### config.mk
export PLATFORM = ihp-sg13g2
export DESIGN_NAME = bus_arbiter
export DESIGN_NICKNAME = d
export VERILOG_FILES = /design/src/rtl/bus_arbiter.sv
export SDC_FILE = /design/constraint.sdc
export NUM_CORES = 1
export LEC_CHECK = 0
export CAP_MARGIN = 20
export CORE_AREA = 18 18 81 84
export CTS_CLUSTER_DIAMETER = 80
export DETAILED_ROUTE_END_ITERATION = 16
export DIE_AREA = 0 0 99 102
export DONT_BUFFER_PORTS = 1
export RECOVER_POWER = 100
export SLEW_MARGIN = 20
export SYNTH_ARGS = -nofsm -noshare
export SYNTH_HDL_FRONTEND = slang
export SYNTH_SLANG_ARGS = --single-unit
### constraint.sdc
create_clock -name clk -period 1.34 [get_ports clk]
set_input_delay 0.402 -clock clk [delete_from_list [all_inputs] [get_ports clk]]
set_output_delay 0.402 -clock clk [all_outputs]
set_load 0.02 [all_outputs]
### src/rtl/bus_arbiter.sv
// Two-master serial bus arbiter with grant hold timeout and a one-cycle turnaround between owners.
// Optional feature macro: BUS_ARB_ROUND_ROBIN_EN (alternate winner on contention instead of fixed master-1 priority).
module bus_arbiter #(
  parameter int unsigned TIMEOUT_CYCLES = 255
) (
  input  logic clk,
  input  logic reset,
  input  logic m1_req,
  input  logic m2_req,
  input  logic m1_done,
  input  logic m2_done,
  output logic m1_grant,
  output logic m2_grant,
  output logic msel,
  output logic bus_busy,
  output logic timeout
);

  typedef enum logic [1:0] {
    IDLE     = 2'd0,
    GRANT_M1 = 2'd1,
    GRANT_M2 = 2'd2,
    RELEASE  = 2'd3
  } state_t;

  localparam logic [7:0] HOLD_LIMIT = 8'(TIMEOUT_CYCLES - 32'd1);
  localparam logic       MASTER_1   = 1'b0;
  localparam logic       MASTER_2   = 1'b1;

  state_t     state_r, state_s;
  logic [7:0] hold_cnt_r, hold_cnt_s;
  logic       last_grant_r, last_grant_s;
  logic       m1_grant_s, m2_grant_s, msel_s, bus_busy_s, timeout_s;
  logic       contend_m2_s;

  // Contention winner: the master that did not hold the bus last, or master 1 under fixed priority.
  always_comb begin
`ifdef BUS_ARB_ROUND_ROBIN_EN
    contend_m2_s = (last_grant_r == MASTER_1);
`else
    contend_m2_s = 1'b0;
`endif
  end

  // Next-state and next-output logic.
  always_comb begin
    state_s      = state_r;
    hold_cnt_s   = hold_cnt_r;
    last_grant_s = last_grant_r;
    m1_grant_s   = 1'b0;
    m2_grant_s   = 1'b0;
    msel_s       = msel;
    timeout_s    = 1'b0;
    case (state_r)
      IDLE: begin
        if ((m1_req && !m2_req) || (m1_req && m2_req && !contend_m2_s)) begin
          state_s      = GRANT_M1;
          m1_grant_s   = 1'b1;
          msel_s       = MASTER_1;
          hold_cnt_s   = 8'd0;
          last_grant_s = MASTER_1;
        end else if (m2_req) begin
          state_s      = GRANT_M2;
          m2_grant_s   = 1'b1;
          msel_s       = MASTER_2;
          hold_cnt_s   = 8'd0;
          last_grant_s = MASTER_2;
        end else begin
          state_s = IDLE;
        end
      end
      GRANT_M1: begin
        if (m1_done || !m1_req) begin
          state_s = RELEASE;
        end else if (hold_cnt_r == HOLD_LIMIT) begin
          state_s   = RELEASE;
          timeout_s = 1'b1;
        end else begin
          m1_grant_s = 1'b1;
          hold_cnt_s = (hold_cnt_r == 8'd255) ? 8'd255 : hold_cnt_r + 8'd1;
        end
      end
      GRANT_M2: begin
        if (m2_done || !m2_req) begin
          state_s = RELEASE;
        end else if (hold_cnt_r == HOLD_LIMIT) begin
          state_s   = RELEASE;
          timeout_s = 1'b1;
        end else begin
          m2_grant_s = 1'b1;
          hold_cnt_s = (hold_cnt_r == 8'd255) ? 8'd255 : hold_cnt_r + 8'd1;
        end
      end
      RELEASE: begin
        state_s = IDLE;
      end
      default: begin
        state_s = IDLE;
      end
    endcase
    bus_busy_s = (state_s != IDLE);
  end

  // State and registered outputs; reset wins over any grant in progress.
  always_ff @(posedge clk) begin
    if (reset) begin
      state_r      <= IDLE;
      hold_cnt_r   <= 8'd0;
      last_grant_r <= MASTER_2;
      m1_grant     <= 1'b0;
      m2_grant     <= 1'b0;
      msel         <= 1'b0;
      bus_busy     <= 1'b0;
      timeout      <= 1'b0;
    end else begin
      state_r      <= state_s;
      hold_cnt_r   <= hold_cnt_s;
      last_grant_r <= last_grant_s;
      m1_grant     <= m1_grant_s;
      m2_grant     <= m2_grant_s;
      msel         <= msel_s;
      bus_busy     <= bus_busy_s;
      timeout      <= timeout_s;
    end
  end

endmodule

==> flow_summary.ini, run 1 <==
[status]
status = finished, final reports clean

[placement]
place_ws_ns = 0.0238
place.detailed.hpwl_um = 1950
number_of_buffer_cells_added_on_primary_ports = 0
routabilityCongestion = 0.444

[clocking]
clock_sinks = 15
max_root_sink_buffers = 2
hold_buf_count_cts = 0
worst_skew_pair.late_latency_ns = 0.19
cts_tree = done
cts-buffers-inserted = 5
clock_tree_root_buffer_cell = buf_2
cts_setup_buffers = 0
cts_resized = 0
cts-htree-levels = 2
clk_transition_reported_paths_ns = 0.05

[yosys]
post-synth-top-area-cell = dfrbpq_1
yosysMostFrequentCell = dfrbpq_1
yosys_register_bits = 15
synth_warnings = 1
netlist_instances = 104
synth.top_cells.by_count = dfrbpq_1 (15), a21oi_1 (10), nor2_1 (10), o21ai_1 (10), nor2b_1 (9)
post_synth_main_area_contributors = dfrbpq_1 (46%), a21oi_1 (5.7%), o21ai_1 (5.7%), nor2b_1 (5.1%), a22oi_1 (4.8%)
post_synthesis_average_cell_area_um2 = 15.3
yosys.cell_types.count = 24
synth_area_mm2 = 0.00159
post-synth-top-area-fraction = 0.463
dominantRegCellSynth = dfrbpq_1
synth.yosys.seq_area_share = 0.463

[timing]
fmax_achieved_ghz = 0.804
final.setup.worst_slack_ns = 0.0969
setup_viol = 0
timing.final.hold_violations = 0
final_min_period_over_clock_period = 0.928
report.final.slew_viol_count = 0
final.min_clock_period_ns = 1.24
worstMarginPinSlew_ns = 0.242
grt_setup_unrepaired = no
final.setup.tns_ns = 0
clock-skew-final_ns = 0.00803
timing.hold.ws_ns = 0.267
timing.max_slew.rel_slack = 0.904
max_fanout_violation_count = 0

[routing]
drcViolationCount = 0
firstDrtPassIters = 4
routed_wire_length_per_instance_um = 20.0
wirelength_um = 2520
num_vias = 758
drt_first_iter_violations = 52
routed-wl-metal4_um = 101
metal2_layer_wirelength_in_the_final_routing_um = 1270
vias_per_cell = 6.02
routed_length_on_metal3_um = 1150
detail-route-antenna-nets = 0

[finish]
final_core_util = 0.428
post_route_cells_drive_above_1_share = 0.0635
nNetsFinal = 133
area_growth_pct = 8.11
diodes = 0

[worst_setup_path]
critical-path-slowest-cell = nor4_2
crit_path_cell_trace = nand4_1 -> nor4_2 -> a21o_1 -> a22oi_1 -> o21ai_1
data_required_time_at_the_worst_endpoint_ns = 1.39
path_class = reg2reg
crit_arrival_ns = 1.30
worstSetupEndpointType = flip-flop
critical_path_peak_fanout = 4
reg2regPathDepth = 5
setup.worst_path.start_class = flip-flop
timing.critical_path.slowest_cell_delay_ns = 0.27

[grt]
antenna_violations_before_repair = 0
grt_pass1_vias = 724
global_route_wire_length_before_repair_um = 4050
overall_global_routing_usage = 0.0387
grt_start_max_net_pins = 10
grt_remaining_overflow = 0

[floorplan]
core.rowCount = 17
design.portCount = 11
die_h_um = 102
chipWidth_um = 99
floorplan.tapcells = 0
start_util = 0.396
core_area_mm2 = 0.00401
die-area_mm2 = 0.0101

[job]
max-cap-violations = 0

[worst_hold_path]
hp-class = in2reg
hold_path_depth = 1

[power_and_ir_drop]
cellPowerDensity_mw_per_mm2 = 536
peakVddDrop_mv = 2.70
leakage_uw = 0.148
registers in the layout, summed over array words and instances (netlist names):
signal and count:
hold_cnt_r 8, state_r 2, bus_busy 1, m1_grant 1
m2_grant 1, msel 1, timeout 1
cell families (layout without fill, tap and decap cells):
group / after synthesis / after routing / synth area share
other: 1 / 15 / 0.00457
xor gates and xnor gates: 1 / 1 / 0.00914
AOI/OAI and AO/OA: 32 / 32 / 0.206
and+or+nand+nor: 45 / 45 / 0.257
DFF: 15 / 15 / 0.463
buffers and inverters: 10 / 18 / 0.0606
power breakdown:
part / internal (uW) / switching [uW]
Clock: 75.9 / 102
Sequential: 625 / 19.4
Combinational: 40.7 / 56.5
routing by layer:
| metal | share of wire | global-route usage |
|---|---|---|
| Metal4 | 0.040 | 0 |
| Metal2 | 0.50 | 0.0940 |
| Metal5 | 0 | 0 |
| Metal3 | 0.46 | 0.0635 |
cells in the final DEF, fill, tap and decap left out:
master / count
nand2b_1: 5
nor2_1: 10
buf_1: 4
nand4_1: 2
inv_1: 9
nor3_2: 1
nor2_2: 1
nor4_2: 1
a21oi_1: 10
o21ai_1: 10
nand3_1: 1
and2_1: 2
xor2_1: 1
buf_2: 5
nor4_1: 1
nor3_1: 3
nand2_1: 8
and4_1: 1
a221oi_1: 3
a21o_1: 2
tiehi: 15
nor2b_1: 9
dfrbpq_1: 15
a22oi_1: 7
worst max-delay path: cells and delay by family (launching register included):
kind	cells	cell delay, ns
AND/OR/NAND/NOR	2	0.51
flip-flops	1	0.22
AO/OA/AOI/OAI	3	0.38
final timing paths:
path                              startpoint                         end  slack [ns]
hold reg to reg   hold_cnt_r[7]$_SDFFE_PP0P_  hold_cnt_r[7]$_SDFFE_PP0P_        0.29
setup / recovery  hold_cnt_r[5]$_SDFFE_PP0P_  hold_cnt_r[6]$_SDFFE_PP0P_         0.1
hold / removal                         reset       state_r[0]$_SDFF_PP0_        0.27
setup reg to reg  hold_cnt_r[5]$_SDFFE_PP0P_  hold_cnt_r[6]$_SDFFE_PP0P_         0.1
through the flow:
stage	total power, uW	cells	area (um2)
after floorplan	740	118	1690
after global placement	746	120	1670
after detailed placement	748	120	1670
after CTS	925	126	1720
after global routing	965	126	1720
final	920	126	1720
cell type report:
cell class                 instances  area [um2]
inverter                           8        43.5
timing repair buffer               4        29.0
clock inverter                     1        5.44
multi-input combinational         78         749
fill                             251        2290
tie                               15         109
clock buffer                       5        45.4
sequential                        15         735
(Power assumes the default switching activity.)
==> run 2: changes to the inputs <==
Settings changed: CTS_BUF_LIST from default to sg13g2_buf_8, CTS_CLUSTER_DIAMETER 80 to 40.
==> run 2 against run 1 <==
  * Non-clock buffer count unchanged
  * Global-route usage barely moved
  * Sequential share of layout area fell by 1.7 points
  * Setup slack got worse by 0.012 ns
  * Utilization is 1.8 points higher
  * Die area is the same
  * Clock skew decreased by 0.0055 ns
  * Combinational power decreased by 0.5%
  * Largest power group unchanged
==> flow_summary.ini, run 2 (synthesis gave the netlist of run 1 again) <==
[status]
status = finished, final reports clean

[placement]
number_of_buffer_cells_added_on_primary_ports = 0
place_ws_ns = 0.0238
routabilityCongestion = 0.444
place.detailed.hpwl_um = 1950
dpl_cell_area_mm2 = 0.00167

[clocking]
cts_tree = done
cts-buffers-inserted = 5
cts-htree-levels = 2
clock_tree_root_buffer_cell = buf_8
clk_transition_reported_paths_ns = 0.02
cts_resized = 0
clock_sinks = 15
max_root_sink_buffers = 2
hold_buf_count_cts = 0
cts_setup_buffers = 0
worst_skew_pair.late_latency_ns = 0.14

[routing]
num_vias = 762
vias_per_cell = 6.05
wirelength_um = 2530
drt_first_iter_violations = 37
drcViolationCount = 0
routed_wire_length_per_instance_um = 20.1
detail-route-antenna-nets = 0
firstDrtPassIters = 4

[floorplan]
start_util = 0.396
core.rowCount = 17
chipWidth_um = 99
die-area_mm2 = 0.0101
core_area_mm2 = 0.00401
die_h_um = 102
design.portCount = 11
floorplan.tapcells = 0

[worst_hold_path]
hp-class = reg2reg
hold_path_depth = 2

[timing]
final_min_period_over_clock_period = 0.936
final.setup.worst_slack_ns = 0.0853
report.final.slew_viol_count = 0
timing.final.hold_violations = 0
final.setup.tns_ns = 0
final.min_clock_period_ns = 1.25
fmax_achieved_ghz = 0.797
timing.hold.ws_ns = 0.279
grt_setup_unrepaired = no
worstMarginPinSlew_ns = 0.254
timing.max_slew.rel_slack = 0.899
max_fanout_violation_count = 0
clock-skew-final_ns = 0.00252
setup_viol = 0

[worst_setup_path]
rr_endpoint = hold_cnt_r[3]$_SDFFE_PP0P_
timing.critical_path.from = hold_cnt_r[5]$_SDFFE_PP0P_
worstSetupEndpointType = flip-flop
reg2reg_from = hold_cnt_r[5]$_SDFFE_PP0P_
setup.worst_path.start_class = flip-flop
data_required_time_at_the_worst_endpoint_ns = 1.35
reg2regPathDepth = 5
crit_arrival_ns = 1.27
path_class = reg2reg
regToRegSetupSlack_ns = 0.09
crit_path_end = hold_cnt_r[3]$_SDFFE_PP0P_
critical_path_peak_fanout = 4

[finish]
filler_cell_count = 248
nNetsFinal = 133
layout.cell_area.non_filler_mm2 = 0.00179
sequential_cell_area_um2 = 735
area_growth_pct = 12.7
post_route_cells_drive_above_1_share = 0.0635
layout_top_registers = hold_cnt_r (8), state_r (2)
multi_input_comb_area_um2 = 749
diodes = 0
layout.cells.most_common_list = dfrbpq_1 (15), tiehi (15), o21ai_1 (10), nor2_1 (10), a21oi_1 (10)
largest_reg_flops = 8
top_register = hold_cnt_r

[grt]
overall_global_routing_usage = 0.0386
antenna_violations_before_repair = 0
global_route_wire_length_before_repair_um = 4070
grt_start_max_net_pins = 10
grt_remaining_overflow = 0
grt_pass1_vias = 722

[job]
max-cap-violations = 0

[power_and_ir_drop]
report.power.total_uw = 1150
leakage_uw = 0.145
peakVddDrop_mv = 2.24
cellPowerDensity_mw_per_mm2 = 642
run 2: changes by cell type in the layout (fill, tap and decap cells not counted):
cell	delta
buf_2	-5
buf_8	+5
run 2: worst min path at each step:
| stage | from | end |
|---|---|---|
| after CTS | hold_cnt_r[7]$_SDFFE_PP0P_ | hold_cnt_r[7]$_SDFFE_PP0P_ |
| after global placement | hold_cnt_r[7]$_SDFFE_PP0P_ | hold_cnt_r[7]$_SDFFE_PP0P_ |
| after detailed placement | hold_cnt_r[7]$_SDFFE_PP0P_ | hold_cnt_r[7]$_SDFFE_PP0P_ |
| final | hold_cnt_r[7]$_SDFFE_PP0P_ | hold_cnt_r[7]$_SDFFE_PP0P_ |
| after global routing | hold_cnt_r[7]$_SDFFE_PP0P_ | hold_cnt_r[7]$_SDFFE_PP0P_ |
| after floorplan | hold_cnt_r[7]$_SDFFE_PP0P_ | hold_cnt_r[7]$_SDFFE_PP0P_ |
run 2: worst max-delay path, stage by stage (launching register included):
cell,delay (ns)
dfrbpq_1,0.21
nand4_1,0.24
nor4_2,0.28
a22oi_1,0.23
nand4_1,0.10
a21oi_1,0.07
run 2: stage by stage:
step,util,instances
5_1_grt,0.446,126
2_1_floorplan,-,118
3_3_place_gp,0.415,120
3_5_place_dp,0.415,120
6_report,0.446,126
4_1_cts,0.446,126
run 2: per-layer routing:
layer   global-route usage  vias to the layer above  wire (um)
Metal5                   0                        -          0
Metal4                   0                        0         69
Metal3              0.0624                       17       1150
Metal2              0.0950                      339       1310
Metal1                   -                      406          -
run 2: layout make-up:
class,count,share of cell area
Clock inverter,1,0.00304
Multi-Input combinational cell,78,0.419
Inverter,8,0.0243
Tie cell,15,0.0609
Timing Repair Buffer,4,0.0162
Sequential cell,15,0.411
Clock buffer,5,0.0659
run 2: power by group:
group | internal [uW] | switching, uW | total (uW)
logic | 40.7 | 56.0 | 96.8
registers | 629 | 19.8 | 649
clock network | 276 | 126 | 402
total | 946 | 202 | 1150
==> run 3: changes to the inputs <==
Settings changed: CORE_AREA 18 18 81 84 to default, CORE_UTILIZATION from default to 40, DIE_AREA 0 0 99 102 to default.
==> run 3 against run 2 <==
  * First-iteration DRC count up 130%
  * Hold slack better by 0.012 ns
  * Sequential power about the same
  * Sequential cell count unchanged
  * Clock skew about the same
  * Setup slack better by 0.069 ns
  * Combinational power up 0.8%
  * Die area down 4.9%
  * Via count up 1.3%
  * Critical path type unchanged
  * Largest cell class unchanged
  * Largest power group unchanged
  * Highest routed layer unchanged
==> flow_summary.ini, run 3 (synthesis gave the netlist of run 1 again) <==
[worst_setup_path]
setup.worst_path.start_class = flip-flop
reg2reg_from = state_r[0]$_SDFF_PP0_
rr_endpoint = hold_cnt_r[2]$_SDFFE_PP0P_
timing.critical_path.from = state_r[0]$_SDFF_PP0_
crit_arrival_ns = 1.18
data_required_time_at_the_worst_endpoint_ns = 1.34
path_class = reg2reg
reg2regPathDepth = 7
critical_path_peak_fanout = 7
worstSetupEndpointType = flip-flop
regToRegSetupSlack_ns = 0.15

[placement]
routabilityCongestion = 0.476
place.detailed.hpwl_um = 1970
number_of_buffer_cells_added_on_primary_ports = 0

[finish]
final_core_util = 0.476
area_growth_pct = 13.1
largest_reg_flops = 8
diodes = 0
layout.cells.most_common_list = dfrbpq_1 (15), tiehi (15), o21ai_1 (10), nor2_1 (10), a21oi_1 (10)
layout_top_registers = hold_cnt_r (8), state_r (2)
post_route_cells_drive_above_1_share = 0.0547
top_register = hold_cnt_r
nNetsFinal = 135

[routing]
firstDrtPassIters = 4
wirelength_um = 2670
drt_first_iter_violations = 84
routed_wire_length_per_instance_um = 20.8
drcViolationCount = 0
vias_per_cell = 6.03
num_vias = 772
detail-route-antenna-nets = 0

[timing]
setup_viol = 0
max_fanout_violation_count = 0
timing.final.hold_violations = 0
timing.hold.ws_ns = 0.290
grt_setup_unrepaired = no
worstMarginPinSlew_ns = 0.249
final_min_period_over_clock_period = 0.885
clock-skew-final_ns = 0.00286
fmax_achieved_ghz = 0.844
report.final.slew_viol_count = 0
final.setup.tns_ns = 0
final.min_clock_period_ns = 1.19
timing.max_slew.rel_slack = 0.901

[grt]
grt_pass1_vias = 799
antenna_violations_before_repair = 0
global_route_wire_length_before_repair_um = 4590
grt_start_max_net_pins = 10
overall_global_routing_usage = 0.0457
grt_remaining_overflow = 0

[clocking]
cts_resized = 0
clock_tree_root_buffer_cell = buf_8
clk_transition_reported_paths_ns = 0.02
worst_skew_pair.late_latency_ns = 0.14
clock_sinks = 15
cts-htree-levels = 2
cts-buffers-inserted = 5
max_root_sink_buffers = 2
cts_setup_buffers = 0
hold_buf_count_cts = 0
cts_tree = done

[power_and_ir_drop]
peakVddDrop_mv = 3.97
comb_power_share = 0.085
power.sequential.fraction = 0.564
report.power.total_uw = 1150
cellPowerDensity_mw_per_mm2 = 640
internal_power_uw = 946
leakage_uw = 0.131
power_switching_uw = 203
clock_power_share = 0.351
p_sw_frac = 0.177

[status]
status = finished, final reports clean

[floorplan]
design.portCount = 11
floorplan.tapcells = 0
chipWidth_um = 98
core_area_mm2 = 0.00377
start_util = 0.421
die-area_mm2 = 0.00960
die_h_um = 98
core.rowCount = 16

[worst_hold_path]
hold_path_depth = 2
timing.hold.worst_endpoint = hold_cnt_r[7]$_SDFFE_PP0P_
hp-class = reg2reg
holdCritStartpoint = hold_cnt_r[7]$_SDFFE_PP0P_

[job]
max-cap-violations = 0
## run 3: changes by cell type in the layout (fill, tap and decap cells not counted)
cell    delta
buf_1      +2
nor3_1     +1
nor3_2     -1
## run 3: stage by stage
| stage | instances | worst slack (ns) | cell area, um2 |
|---|---|---|---|
| after floorplan | 118 | 0.0922 | 1690 |
| after global placement | 122 | 0.0445 | 1680 |
| after detailed placement | 122 | 0.0286 | 1680 |
| after CTS | 128 | 0.145 | 1800 |
| after global routing | 128 | 0.0316 | 1800 |
| final | 128 | 0.155 | 1800 |
## run 3: power groups by stage
stage                     clock, uW  sequential, uW  combinational [uW]
after global placement            0             653                95.3
after floorplan                   0             648                92.2
after global routing            440             650                 111
after CTS                       413             649                95.8
after detailed placement          0             653                95.4
final                           403             648                97.6
## run 3: metal layers
| layer | wire length, um | global-route usage | up-vias | part of all wire |
|---|---|---|---|---|
| Metal5 | 0 | 0 | - | 0 |
| Metal4 | 31 | 0 | 0 | 0.012 |
| Metal1 | - | - | 410 | - |
| Metal2 | 1460 | 0.119 | 348 | 0.55 |
| Metal3 | 1170 | 0.0704 | 14 | 0.44 |
## run 3: area by class of cell
| cell class | instances | area [um2] |
|---|---|---|
| tie | 15 | 109 |
| timing repair buffer | 6 | 43.5 |
| inverter | 8 | 43.5 |
| multi-input combinational | 78 | 742 |
| clock buffer | 5 | 118 |
| fill | 231 | 1980 |
| sequential | 15 | 735 |
| clock inverter | 1 | 5.44 |
## run 3: worst max-delay path by stage
stage / to / cells after the start
6_report: hold_cnt_r[2]$_SDFFE_PP0P_ / 7
5_1_grt: hold_cnt_r[3]$_SDFFE_PP0P_ / 6
4_1_cts: hold_cnt_r[2]$_SDFFE_PP0P_ / 5
3_5_place_dp: hold_cnt_r[3]$_SDFFE_PP0P_ / 6
3_3_place_gp: hold_cnt_r[3]$_SDFFE_PP0P_ / 6
2_1_floorplan: hold_cnt_r[2]$_SDFFE_PP0P_ / 5
## run 3: worst max-delay path: stages, from the launching register on
cell	delay, ns
dfrbpq_1	0.23
buf_1	0.11
nor2b_1	0.08
nand2b_1	0.12
a221oi_1	0.14
buf_1	0.16
a22oi_1	0.08
o21ai_1	0.12
